`src/rtl/pps_skew_pkg.sv`:
```
// pps_skew_pkg: shared FSM state, offset width and statistics reset constants for pps_skew_monitor.
package pps_skew_pkg;

    typedef enum logic [1:0] {IDLE, WAIT_SLAVE, WAIT_MASTER} state_e;

    localparam int OFFSET_W = 16;

    localparam logic signed [OFFSET_W-1:0] STAT_MIN_RST = 16'sh7FFF;
    localparam logic signed [OFFSET_W-1:0] STAT_MAX_RST = 16'sh8000;

endpackage

```
`src/rtl/pps_edge_detect.sv`:
```
// pps_edge_detect: rising-edge detector for one PPS input; a level already high at reset release is ignored.
module pps_edge_detect (
    input  logic clk_i,
    input  logic rst_i,
    input  logic pps_i,
    output logic edge_o
);

    logic prev_q;
    logic armed_q;

    // armed_q holds off detection for the first cycle so prev_q can capture the level present at release
    always_ff @(posedge clk_i or posedge rst_i) begin
        if (rst_i) begin
            prev_q  <= 1'b0;
            armed_q <= 1'b0;
        end else begin
            prev_q  <= pps_i;
            armed_q <= 1'b1;
        end
    end

    assign edge_o = armed_q & pps_i & ~prev_q;

endmodule

```
`src/rtl/pps_skew_monitor.sv`:
```
// pps_skew_monitor: measures slave-minus-master PPS offset in clock cycles and tracks lock.
// Optional min/max/count statistics are built when PPS_SKEW_STATS_EN is defined.
module pps_skew_monitor
    import pps_skew_pkg::*;
#(
    parameter int G_WINDOW     = 1024,
    parameter int G_TOL        = 2,
    parameter int G_LOCK_COUNT = 3
) (
    input  logic                       clk_125m_i,
    input  logic                       rst_i,
    input  logic                       pps_master_i,
    input  logic                       pps_slave_i,
    output logic signed [OFFSET_W-1:0] offset_o,
    output logic                       offset_valid_o,
    output logic                       timeout_o,
    output logic                       miss_o,
    output logic                       locked_o
`ifdef PPS_SKEW_STATS_EN
    ,
    input  logic                       clear_stats_i,
    output logic signed [OFFSET_W-1:0] offset_min_o,
    output logic signed [OFFSET_W-1:0] offset_max_o,
    output logic        [OFFSET_W-1:0] meas_count_o
`endif
);

    localparam logic [15:0] WIN  = 16'(G_WINDOW);
    localparam logic [15:0] TOL  = 16'(G_TOL);
    localparam logic [7:0]  LOCK = 8'(G_LOCK_COUNT);

    logic                       m_edge, s_edge;
    state_e                     state_q, state_d;
    logic [15:0]                cnt_q, cnt_d;
    logic [7:0]                 good_q, good_d;
    logic signed [OFFSET_W-1:0] offset_q, offset_d;
    logic                       valid_q, valid_d;
    logic                       timeout_q, timeout_d;
    logic                       miss_q, miss_d;
    logic                       locked_q;
    logic [15:0]                mag;

    pps_edge_detect u_master_edge (.clk_i(clk_125m_i), .rst_i(rst_i), .pps_i(pps_master_i), .edge_o(m_edge));
    pps_edge_detect u_slave_edge  (.clk_i(clk_125m_i), .rst_i(rst_i), .pps_i(pps_slave_i),  .edge_o(s_edge));

    always_comb begin
        state_d   = state_q;
        cnt_d     = cnt_q + 16'd1;
        offset_d  = offset_q;
        valid_d   = 1'b0;
        timeout_d = 1'b0;
        miss_d    = 1'b0;
        mag       = '0;
        case (state_q)
            IDLE: begin
                cnt_d = '0;
                if (m_edge && s_edge) begin
                    offset_d = '0;
                    valid_d  = 1'b1;
                end else if (m_edge) begin
                    state_d = WAIT_SLAVE;
                    cnt_d   = 16'd1;
                end else if (s_edge) begin
                    state_d = WAIT_MASTER;
                    cnt_d   = 16'd1;
                end
            end
            WAIT_SLAVE: begin
                if (s_edge) begin
                    offset_d = $signed(cnt_q);
                    mag      = cnt_q;
                    valid_d  = 1'b1;
                    state_d  = IDLE;
                    cnt_d    = '0;
                end else if (m_edge) begin
                    miss_d = 1'b1;
                    cnt_d  = 16'd1;
                end else if (cnt_q == WIN) begin
                    timeout_d = 1'b1;
                    state_d   = IDLE;
                    cnt_d     = '0;
                end
            end
            WAIT_MASTER: begin
                if (m_edge) begin
                    offset_d = -$signed(cnt_q);
                    mag      = cnt_q;
                    valid_d  = 1'b1;
                    state_d  = IDLE;
                    cnt_d    = '0;
                end else if (s_edge) begin
                    miss_d = 1'b1;
                    cnt_d  = 16'd1;
                end else if (cnt_q == WIN) begin
                    timeout_d = 1'b1;
                    state_d   = IDLE;
                    cnt_d     = '0;
                end
            end
            default: begin
                state_d = IDLE;
                cnt_d   = '0;
            end
        endcase
        good_d = good_q;
        if (valid_d && mag <= TOL)
            good_d = (good_q == LOCK) ? good_q : good_q + 8'd1;
        else if (valid_d || timeout_d || miss_d)
            good_d = '0;
    end

    always_ff @(posedge clk_125m_i or posedge rst_i) begin
        if (rst_i) begin
            state_q   <= IDLE;
            cnt_q     <= '0;
            good_q    <= '0;
            offset_q  <= '0;
            valid_q   <= 1'b0;
            timeout_q <= 1'b0;
            miss_q    <= 1'b0;
            locked_q  <= 1'b0;
        end else begin
            state_q   <= state_d;
            cnt_q     <= cnt_d;
            good_q    <= good_d;
            offset_q  <= offset_d;
            valid_q   <= valid_d;
            timeout_q <= timeout_d;
            miss_q    <= miss_d;
            locked_q  <= (good_d == LOCK);
        end
    end

    assign offset_o       = offset_q;
    assign offset_valid_o = valid_q;
    assign timeout_o      = timeout_q;
    assign miss_o         = miss_q;
    assign locked_o       = locked_q;

`ifdef PPS_SKEW_STATS_EN
    logic signed [OFFSET_W-1:0] min_q, min_d;
    logic signed [OFFSET_W-1:0] max_q, max_d;
    logic [OFFSET_W-1:0]        mcnt_q, mcnt_d;

    always_comb begin
        min_d  = min_q;
        max_d  = max_q;
        mcnt_d = mcnt_q;
        if (clear_stats_i) begin
            min_d  = STAT_MIN_RST;
            max_d  = STAT_MAX_RST;
            mcnt_d = '0;
        end else if (valid_d) begin
            min_d  = (offset_d < min_q) ? offset_d : min_q;
            max_d  = (offset_d > max_q) ? offset_d : max_q;
            mcnt_d = (mcnt_q == 16'hFFFF) ? mcnt_q : mcnt_q + 16'd1;
        end
    end

    always_ff @(posedge clk_125m_i or posedge rst_i) begin
        if (rst_i) begin
            min_q  <= STAT_MIN_RST;
            max_q  <= STAT_MAX_RST;
            mcnt_q <= '0;
        end else begin
            min_q  <= min_d;
            max_q  <= max_d;
            mcnt_q <= mcnt_d;
        end
    end

    assign offset_min_o = min_q;
    assign offset_max_o = max_q;
    assign meas_count_o = mcnt_q;
`endif

endmodule
```
`config.mk`:
```
export PLATFORM = asap7
export DESIGN_NAME = pps_skew_monitor
export DESIGN_NICKNAME = d
export VERILOG_FILES = /design/src/rtl/pps_skew_pkg.sv /design/src/rtl/pps_edge_detect.sv /design/src/rtl/pps_skew_monitor.sv
export SDC_FILE = /design/constraint.sdc
export NUM_CORES = 1
export LEC_CHECK = 0
export BUFFER_PORTS_ARGS = -buffer_cell BUFx4_ASAP7_75t_R
export CORE_UTILIZATION = 60
export CORNER = WC
export CTS_CLUSTER_SIZE = 20
export DETAILED_ROUTE_END_ITERATION = 10
export PLACE_DENSITY = 0.8
export SETUP_SLACK_MARGIN = 15.0
export SLEW_MARGIN = 20
export SYNTH_ARGS = -nofsm -noshare
export SYNTH_HDL_FRONTEND = slang
export SYNTH_SLANG_ARGS = --single-unit
```
`constraint.sdc`:
```
# times in ps, capacitances in fF
create_clock -name clk_125m_i -period 820 [get_ports clk_125m_i]
set_input_delay 41 -clock clk_125m_i [delete_from_list [all_inputs] [get_ports clk_125m_i]]
set_output_delay 41 -clock clk_125m_i [all_outputs]
set_load 5 [all_outputs]
```
* Word-level counts from Yosys, hierarchy flattened
Cells that the tools add are included.
Cells by class: add/subtract/negate cells 3, $mul 0, divide/modulo/power cells 0, magnitude comparators 1, equality and inequality tests 12, shift-type cells 0, muxes and demuxes 41, bitwise gates (word level) 6, reduce and logical (&&, ||, !) cells 8
Operators by type and width (number):
- 16-bit two-way mux | 10
- 16-bit case mux with 3 select lines | 2
- 16-bit case mux with 2 select lines | 1
- 8-bit two-way mux | 3
- 16-bit by 1-bit adder with 16-bit output (second input constant) | 1
- 16-bit by 11-bit equality test with 1-bit output (second input constant) | 1
- 8-bit by 2-bit equality test with 1-bit output (second input constant) | 2
- 16-bit by 2-bit less-or-equal comparator with 1-bit output (second input constant) | 1
- 2-bit two-way mux | 8
- 16-bit negator | 1
- 1-bit two-way mux | 13
- 3-bit != test (second input constant) | 3
- 8-bit by 1-bit adder with 8-bit output (second input constant) | 1
- 2-bit != test (second input constant) | 4
- 4-bit AND reduction | 2
- 2-bit case mux with 3 select lines | 1
- 1-bit bitwise AND | 4
- 1-bit case mux with 2 select lines | 2
- 1-bit case mux with 3 select lines | 1
- 3-bit nonzero test | 1
- 2-bit by 1-bit equality test with 1-bit output (second input constant) | 1
- 2-bit equality test (second input constant) | 1
- 1-bit logical AND | 2
- 2-bit zero test | 1
- other kinds (2) | 4
Storage, ports and cells: register bits 49, bits in latches 0, bits in writable memories 0, ROM bits 0, bits of input ports 4, output and inout port bits 20, logic and storage cells 82, memories 0

* Depth between registers and ports, before layout
Gate-level depths: netlist of run 1.
depth in word-level cells 10, depth in mapped cells 10, gate-level depth less buffers 7

* Hierarchy
A second synthesis of run 1 with hierarchy kept.
Second synthesis, totals: cell total of the unflattened synthesis 292, area, all modules 40.518 µm²
By module, submodules not included:
- pps_skew_monitor | instances 1, cells each 280, area an instance 38.506 µm², seq. area each 17.438 µm²
- pps_edge_detect | instances 2, cells each 6, area an instance 1.006 µm², seq. area each 0.758 µm²

* Worst setup path after synthesis of run 1
No wires, ideal clock.
path kind reg-to-reg, start register cnt_q[2], end register cnt_q[15], setup time 33.3 ps, arrival time 557.3 ps, required time 786.7 ps, setup slack 229.3 ps, stages on the path, launching flop included 8, buffers on the path 0, period minus slack after synthesis 590.7 ps, path through DFFASRHQNx1 > OR5x1 > OR4x1 > OR5x1 > OR3x1 > OR2x2 > XOR2x2 > AND2x4
On the way: cells in the longest elaborated chain, start to end 5, elaborated cells on any way between the ends 8, classes of those cells add/sub (1); eq/ne (1); mux (6)
Ends and longest elaborated chain:
- from (decl) | line pps_skew_monitor.sv:34 | logic [15:0] cnt_q, cnt_d;
- from (signal assigned) | line pps_skew_monitor.sv:124 | cnt_q <= cnt_d;
- 16-bit by 1-bit adder with 16-bit output / 16-bit by 11-bit equality test with 1-bit output (equally long branches) | line pps_skew_monitor.sv:48, pps_skew_monitor.sv:78, pps_skew_monitor.sv:94
- 16-bit two-way mux * | line pps_skew_monitor.sv:78, pps_skew_monitor.sv:94
- 16-bit two-way mux (on tied branches) | line pps_skew_monitor.sv:91, pps_skew_monitor.sv:75
- 16-bit two-way mux (on tied branches) | line pps_skew_monitor.sv:85, pps_skew_monitor.sv:69
- 16-bit case mux with 3 select lines * | line pps_skew_monitor.sv:54 | case (state_q)
- via cnt_d[15] | line pps_skew_monitor.sv:34
The timed path passes the listed nets; every way through them passes the cells marked *. A chain may end at the register's enable or synchronous reset.

* Worst setup path after layout of run 1
start register cnt_q[0], end register cnt_q[15]
Same word-level chain as after synthesis.

==> results of run 1 <==
-- cell usage after synthesis (5+ instances only) --
| library cell | count |
|---|---|
| BUFx2 | 11 |
| XOR2x2 | 5 |
| AND4x1 | 8 |
| NOR2x1 | 6 |
| AND2x2 | 7 |
| XNOR2x2 | 13 |
| OA21x2 | 7 |
| AO21x1 | 30 |
| DFFASRHQNx1 | 49 |
| OR2x2 | 12 |
| NAND2x1 | 18 |
| OR3x1 | 7 |
| AND3x1 | 23 |
| INVx1 | 44 |
| OAI22x1 | 15 |
-- registers in the layout, indices dropped and copies added, names as in the netlist --
signal and cells:
timeout_o 1, miss_o 1, cnt_q 16, u_master_edge.prev_q 1, u_slave_edge.prev_q 1, locked_o 1
state_q 2, good_q 8, offset_valid_o 1, offset_o 16, u_slave_edge.armed_q 1
-- cell families after synthesis --
group / after synthesis / share of synthesized area
AO/OA/AOI/OAI: 68 / 0.1885
AND/OR/NAND/NOR: 87 / 0.1980
XOR/XNOR: 18 / 0.07232
flip-flops: 49 / 0.4653
other: 1 / 0.001096
buffers and inverters: 58 / 0.07487
-- tightest hold or removal path: stages --
cell and delay [ps]:
BUFx2 23, BUFx4 38, BUFx2 29
-- final cells by class --
type / instances / area share
timing repair buffer: 31 / 0.06323
tap: 58 / 0.03649
inverter: 44 / 0.04184
clock inverter: 2 / 0.003146
multi-input combinational: 173 / 0.3951
tie: 50 / 0.04718
clock buffer: 6 / 0.01227
sequential: 49 / 0.4008
-- layer usage --
metal	GRT usage	wire (um)	vias to the layer above
M1	-	-	1035
M2	0.1926	252	1481
M3	0.1421	280	165
M4	0.02256	65	14
M5	0.01973	11	0
M6	0	0	0
M7	0	0	-
-- per-stage QoR --
step,cells,setup WS (ps),hold slack (ps),power (W),area (um2)
after floorplan,330,229.3,22.14,0.0001483,42.06
after global placement,400,191.6,61.20,0.0001682,45.27
after detailed placement,400,181.7,61.14,0.0001691,45.27
after CTS,413,171.5,8.806,0.0001958,46.35
after global routing,413,156.6,5.114,0.0002022,46.35
final,413,168.6,9.441,0.0001952,46.35
-- worst max path at each step --
stage	start	endpoint	slack, ps	cells past startpoint
after CTS	cnt_q[0]$_DFF_PP0_	cnt_q[15]$_DFF_PP0_	171	7
after detailed placement	cnt_q[0]$_DFF_PP0_	cnt_q[15]$_DFF_PP0_	182	7
after global placement	cnt_q[0]$_DFF_PP0_	cnt_q[15]$_DFF_PP0_	192	7
after global routing	cnt_q[0]$_DFF_PP0_	cnt_q[15]$_DFF_PP0_	157	7
final	cnt_q[0]$_DFF_PP0_	cnt_q[15]$_DFF_PP0_	169	7
after floorplan	cnt_q[2]$_DFF_PP0_	cnt_q[15]$_DFF_PP0_	229	7
-- where the power goes --
part / total [W] / switching, W / internal (W)
combinational: 0.0000976 / 0.0000483 / 0.0000489
clock: 0.0000271 / 0.0000172 / 0.00000983
sequential: 0.0000705 / 0.0000126 / 0.0000578
total: 0.000195 / 0.0000782 / 0.000116
-- what timing repair did --
item                       CTS  global route
setup buffers                0             0
resized for setup            0             0
hold buffers                 5             0
hold endpoints to repair    18             0
setup endpoints to repair    0             0
==> implementation parameters, run 1 <==
Parameter                              Value

Final layout
  Layout area overhead    16.11%
  Final-layout fill cell count    344
  Fraction of layout instances using a drive strength above 1    0.2479
  Number of antenna repair diodes    0
  Most common cell after layout, fill and taps aside    TIEHIx1
  Number of nets in the finished design    between 300 and 400
  Highest-count cells in the layout ignoring fill and taps    50 x TIEHIx1, 49 x DFFASRHQNx1, 43 x INVx1
  Final core occ    0.7308
  Storage element area    18.57 um2
  Combined area of the multi-input logic cells    18.31 um2

Setup path
  Worst-case register-to-register setup slack    between 150 and 200 ps
  Critical-path maximum fanout    13
  Delay-heaviest family, CP    simple AND/OR/NAND/NOR gates
  Worst r2r src    cnt_q[0]$_DFF_PP0_
  Delay of the slowest cell on the worst path    about 160 ps
  Critical path, cell by cell    OR5x1 -> OR4x1 -> OR5x1 -> OR3x1 -> OR2x2 -> XOR2x2 -> AND2x4
  FF-to-FF End    cnt_q[15]$_DFF_PP0_
  Arrival @ worst endpoint    ~700 ps
  Kind of end point of the critical path    register
  Crit path max-delay cell type    DFFASRHQNx1
  Cell count of the worst reg-to-reg path    7
  Dominant cell type by count on the critical path    OR5x1
  Start-to-end type of the worst setup path    reg2reg
  Startpoint types    register
  Worst path required time    between 800 and 900 ps
  Number of buffers and inverters on the critical path    0

Global route
  Maximum number of pins on one net before global-route repair    29
  Global-route wire length before repair    1029 um
  Vias in the first global route    2303
  Leftover overflow at the end of global routing    0
  GRT Total Usage    0.07643

Routing
  Average wire per cell in the routed design    1.477 um
  DRC violation count after routing    0
  Count of vias placed by the detailed router    2695
  Total detailed-routing wirelength    a little over 600 um
  Number of routed nets with antenna violations    0
  Via-to-Cell Ratio    approximately 6.5
  DRC marker count from the first detailed-route iteration    67
  Total iterations of the first detailed-routing run    2

Yosys
  Synth Flop Type    DFFASRHQNx1
  Top post-synthesis cells by area    DFFASRHQNx1 47%, AO21x1 6.6%, OAI22x1 5.5%
  YS warnings    1
  Number of synthesized register bits    49
  Library cells used by synthesis    27
  Yosys top cell by area    DFFASRHQNx1
  Post-Synthesis Cells    281
  Post-synthesis instance area    39.92 um2
  Synthesized area per cell    0.1421 um2
  Share of synthesized area occupied by flip-flops and latches    0.4653
  Fraction of synthesized cell area taken by the top area cell type    0.4653
  Share of synthesized flip-flops with an asynchronous set or reset    1.000

CTS
  Clock buffer depth    2
  Total number of clock tree sinks    49
  Clock latency reported for the late side of the worst-skew pair    86 ps
  Cell chosen for the clock root    BUFx2
  Reg clk slew, reported paths    67 ps
  Number of CTS-inserted buffers    5
  TritonCTS clock tree    done
  Number of levels the H-tree was split into    2

Floorplanning
  X dimension of the die    10.16 um
  Die area    103.1 um2
  Area of the core region    63.42 um2
  Ports    24
  Effective utilization at floorplan    0.6294
  Row count    29
  Die Height    slightly above 10 um

Worst hold path
  Number of instances on the worst hold path    3
  Worst min-delay path class    in2reg
  Hold endpoint    u_master_edge.prev_q$_DFF_PP0_
  Min-Delay Startpoint    pps_master_i

STA
  Slew at the pin closest to its max-slew limit    about 180 ps
  Min Clock Period, post-route    651.4 ps
  Final period utilization    0.7944
  Max_slew headroom    0.4302
  Sum of negative setup slack    0 ps
  Clk_skew    around 10 ps
  Final slew viol count    0
  Hold violation count in the final report    0
  Setup-violating endpoint count in the final report    0
  Fmax achieved    1535 MHz
  Setup repair after global routing missed its margin    no

Power and ir drop
  Highest ir drop seen on vdd    1.262 mV
  Leakage power of the design    around 500 nW
  P per Cell Area    4211 nW/um2

Placed design
  Final GP Congestion    around 0.54
  Half-perimeter wire length of the detailed placement result    453.4 um
  Port Buffer Count    23

Run status
  Result of the run    finished, final reports clean

Flow run
  # Max-Cap Violations    0
(Power assumes the default switching activity.)
==> run 2: changes to the inputs <==
ABC_AREA = 1   (was unset)
CORE_UTILIZATION = 61   (was 60)
PLACE_DENSITY = 0.81   (was 0.8)
clock period = 630 ps   (was 820 ps; I/O delays follow)
==> run 2 against run 1 <==
Effect of this change: hold slack lost 8.9 ps; final area is 18% higher; clock power up 22%; combinational power rose by 81%; critical path type unchanged.
==> implementation parameters, run 2 <==
Parameter                              Value

STA
  Min Clock Period, post-route    about 550 ps
  Sum of negative setup slack    0 ps
  Final period utilization    0.8779
  Max_slew headroom    0.4181
  Setup repair after global routing missed its margin    no
  Setup-violating endpoint count in the final report    0
  Slew at the pin closest to its max-slew limit    186.2 ps
  Final slew viol count    0
  Hold violation count in the final report    0
  Clk_skew    just under 10 ps
  Fmax achieved    1808 MHz

Yosys
  Most used standard cell by instance count after synthesis    INVx1
  YS warnings    1
  Yosys top cell by area    DFFASRHQNx1
  Share of synthesized area occupied by flip-flops and latches    0.3864
  Share of synthesized flip-flops with an asynchronous set or reset    1.000
  Synthesized area per cell    0.1401 um2
  Number of synthesized register bits    approximately 50
  Post-Synthesis Cells    343
  Fraction of synthesized cell area taken by the top area cell type    0.3864
  Most numerous cell types in the synthesized netlist    67 x INVx1, 49 x DFFASRHQNx1, 31 x NAND2x1
  Synth Flop Type    DFFASRHQNx1
  Top post-synthesis cells by area    DFFASRHQNx1 39%, XOR2x2 6.3%, INVx1 6.1%
  Post-synthesis instance area    48.07 um2
  Library cells used by synthesis    31

Final layout
  Storage element area    18.57 um2
  Most common cell after layout, fill and taps aside    INVx1
  Final std cell area, no fill    54.69 um2
  Layout area overhead    13.77%
  Combined area of the multi-input logic cells    ~25 um2
  Highest-count cells in the layout ignoring fill and taps    66 x INVx1, 50 x TIEHIx1, 49 x DFFASRHQNx1
  Fraction of layout instances using a drive strength above 1    0.2482
  Number of antenna repair diodes    0
  Number of nets in the finished design    426
  Final-layout fill cell count    415

Routing
  Detailed-routed wire length on M4    58 um
  Total iterations of the first detailed-routing run    3
  Sum of routed wire segments on M2    305 um
  Count of vias placed by the detailed router    a little under 3000
  Total detailed-routing wirelength    757 um
  DRC violation count after routing    0
  Top Layer Used    M5
  Average wire per cell in the routed design    1.554 um
  Via-to-Cell Ratio    6.090
  Amount of wire on M3 after detailed routing    approximately 380 um
  DRC marker count from the first detailed-route iteration    71
  Number of routed nets with antenna violations    0

Setup path
  Start-to-end type of the worst setup path    reg2reg
  Timing startpoint of the critical path    state_q[0]$_DFFE_PP0P_
  Critical-path maximum fanout    10
  Startpoint types    register
  Arrival @ worst endpoint    between 600 and 700 ps
  Cell count of the worst reg-to-reg path    8
  FF-to-FF End    cnt_q[1]$_DFF_PP0_
  Kind of end point of the critical path    register
  Endpoint of the most critical setup path    cnt_q[1]$_DFF_PP0_
  Worst r2r src    state_q[0]$_DFFE_PP0P_
  Worst-case register-to-register setup slack    77 ps
  Worst path required time    691 ps

Flow run
  # Max-Cap Violations    0

Floorplanning
  Die Height    10.88 um
  Row count    32
  X dimension of the die    roughly 11 um
  Ports    24
  Area of the core region    roughly 76 um2
  Effective utilization at floorplan    0.6321
  Die area    about 120 um2

Placed design
  Area after detailed placement    53.55 um2
  Port Buffer Count    23
  Final GP Congestion    0.5615
  Half-perimeter wire length of the detailed placement result    618.3 um

CTS
  Cell chosen for the clock root    BUFx2
  Number of levels the H-tree was split into    2
  Total number of clock tree sinks    49
  Clock buffer depth    2
  Post-CTS Setup Repair Bufs    0
  Clock latency reported for the late side of the worst-skew pair    86 ps
  Number of CTS-inserted buffers    5
  Reg clk slew, reported paths    between 70 and 80 ps
  TritonCTS clock tree    done

Global route
  GRT Total Usage    0.08171
  Maximum number of pins on one net before global-route repair    29
  Leftover overflow at the end of global routing    0
  Global-route wire length before repair    1292 um
  Vias in the first global route    roughly 2800

Run status
  Result of the run    finished, final reports clean

Power and ir drop
  P per Cell Area    5475 nW/um2
  Highest ir drop seen on vdd    1.976 mV
  Leakage power of the design    543.1 nW

Worst hold path
  Worst min-delay path class    in2async
[run 2: cell types whose count changed after synthesis, sizes merged, moves of 12 or more]
cell / change
INV: +26
OR2: -12
NOR2: +32
OAI22: -13
XOR2: +14
NAND3: +19
AO21: -16
AND3: -13
NAND2: +24
[run 2: kinds of logic after synthesis]
family,Yosys count,synth area share
XOR/XNOR,22,0.07340
flip-flops,49,0.3864
AO/OA/AOI/OAI,63,0.1498
AND/OR/NAND/NOR,127,0.2966
other,1,0.0009099
buffers and inverters,81,0.09281
[run 2: worst max-delay path: stages (launching register included)]
cell and delay (ps):
DFFASRHQNx1 161, INVx11 33, NOR2x2 37, NOR2x1 31, NOR3x1 41, INVx1 22, AO21x1 70, INVx1 74
AND3x1 56
[run 2: worst min path at each step]
stage                                                 to  cells past startpoint
after floorplan           u_master_edge.prev_q$_DFF_PP0_                      0
after global placement     u_slave_edge.prev_q$_DFF_PP0_                      1
after detailed placement   u_slave_edge.prev_q$_DFF_PP0_                      1
after CTS                 u_master_edge.prev_q$_DFF_PP0_                      3
after global routing             offset_o[9]$_DFFE_PP0P_                      3
final                            offset_o[9]$_DFFE_PP0P_                      3
[run 2: stage by stage]
step           hold WS, ps    util  setup slack [ps]  instances  total power [W]
2_1_floorplan        12.64       -             137.4        392        0.0002399
5_1_grt              1.297  0.7191             48.75        487        0.0003105
4_1_cts             0.4158  0.7182             74.21        486        0.0003004
6_report            0.5274  0.7191             76.93        487        0.0002994
3_3_place_gp         55.33  0.7042             96.46        472        0.0002656
3_5_place_dp         55.20  0.7042             87.13        472        0.0002679
[run 2: repair_timing]
| action | in CTS | in global routing |
|---|---|---|
| endpoints found under the setup margin | 0 | 0 |
| gates resized for setup | 0 | 0 |
| hold buffers | 6 | 1 |
| endpoints found under the hold margin | 23 | 1 |
[run 2: cell type report]
type	count	area share
flip-flops and latches	49	0.3396
clock buffers	5	0.006665
inverters	70	0.06025
multi-input cells	212	0.4569
tie cells	50	0.03999
clock inverters	3	0.004799
well taps	64	0.03412
repair buffers	34	0.05758
[run 2: metal layers]
| metal | global-route usage | vias up |
|---|---|---|
| M5 | 0.01424 | 0 |
| M4 | 0.01538 | 16 |
| M3 | 0.1628 | 132 |
| M2 | 0.2056 | 1635 |
| M6 | 0 | 0 |
| M1 | - | 1183 |
| M7 | 0 | - |
[run 2: power breakdown]
part | internal [W] | switching, W | leakage, nW
Sequential | 0.0000758 | 0.0000133 | 99.2
Clock | 0.00000868 | 0.0000244 | 8.96
Combinational | 0.0000795 | 0.0000972 | 435
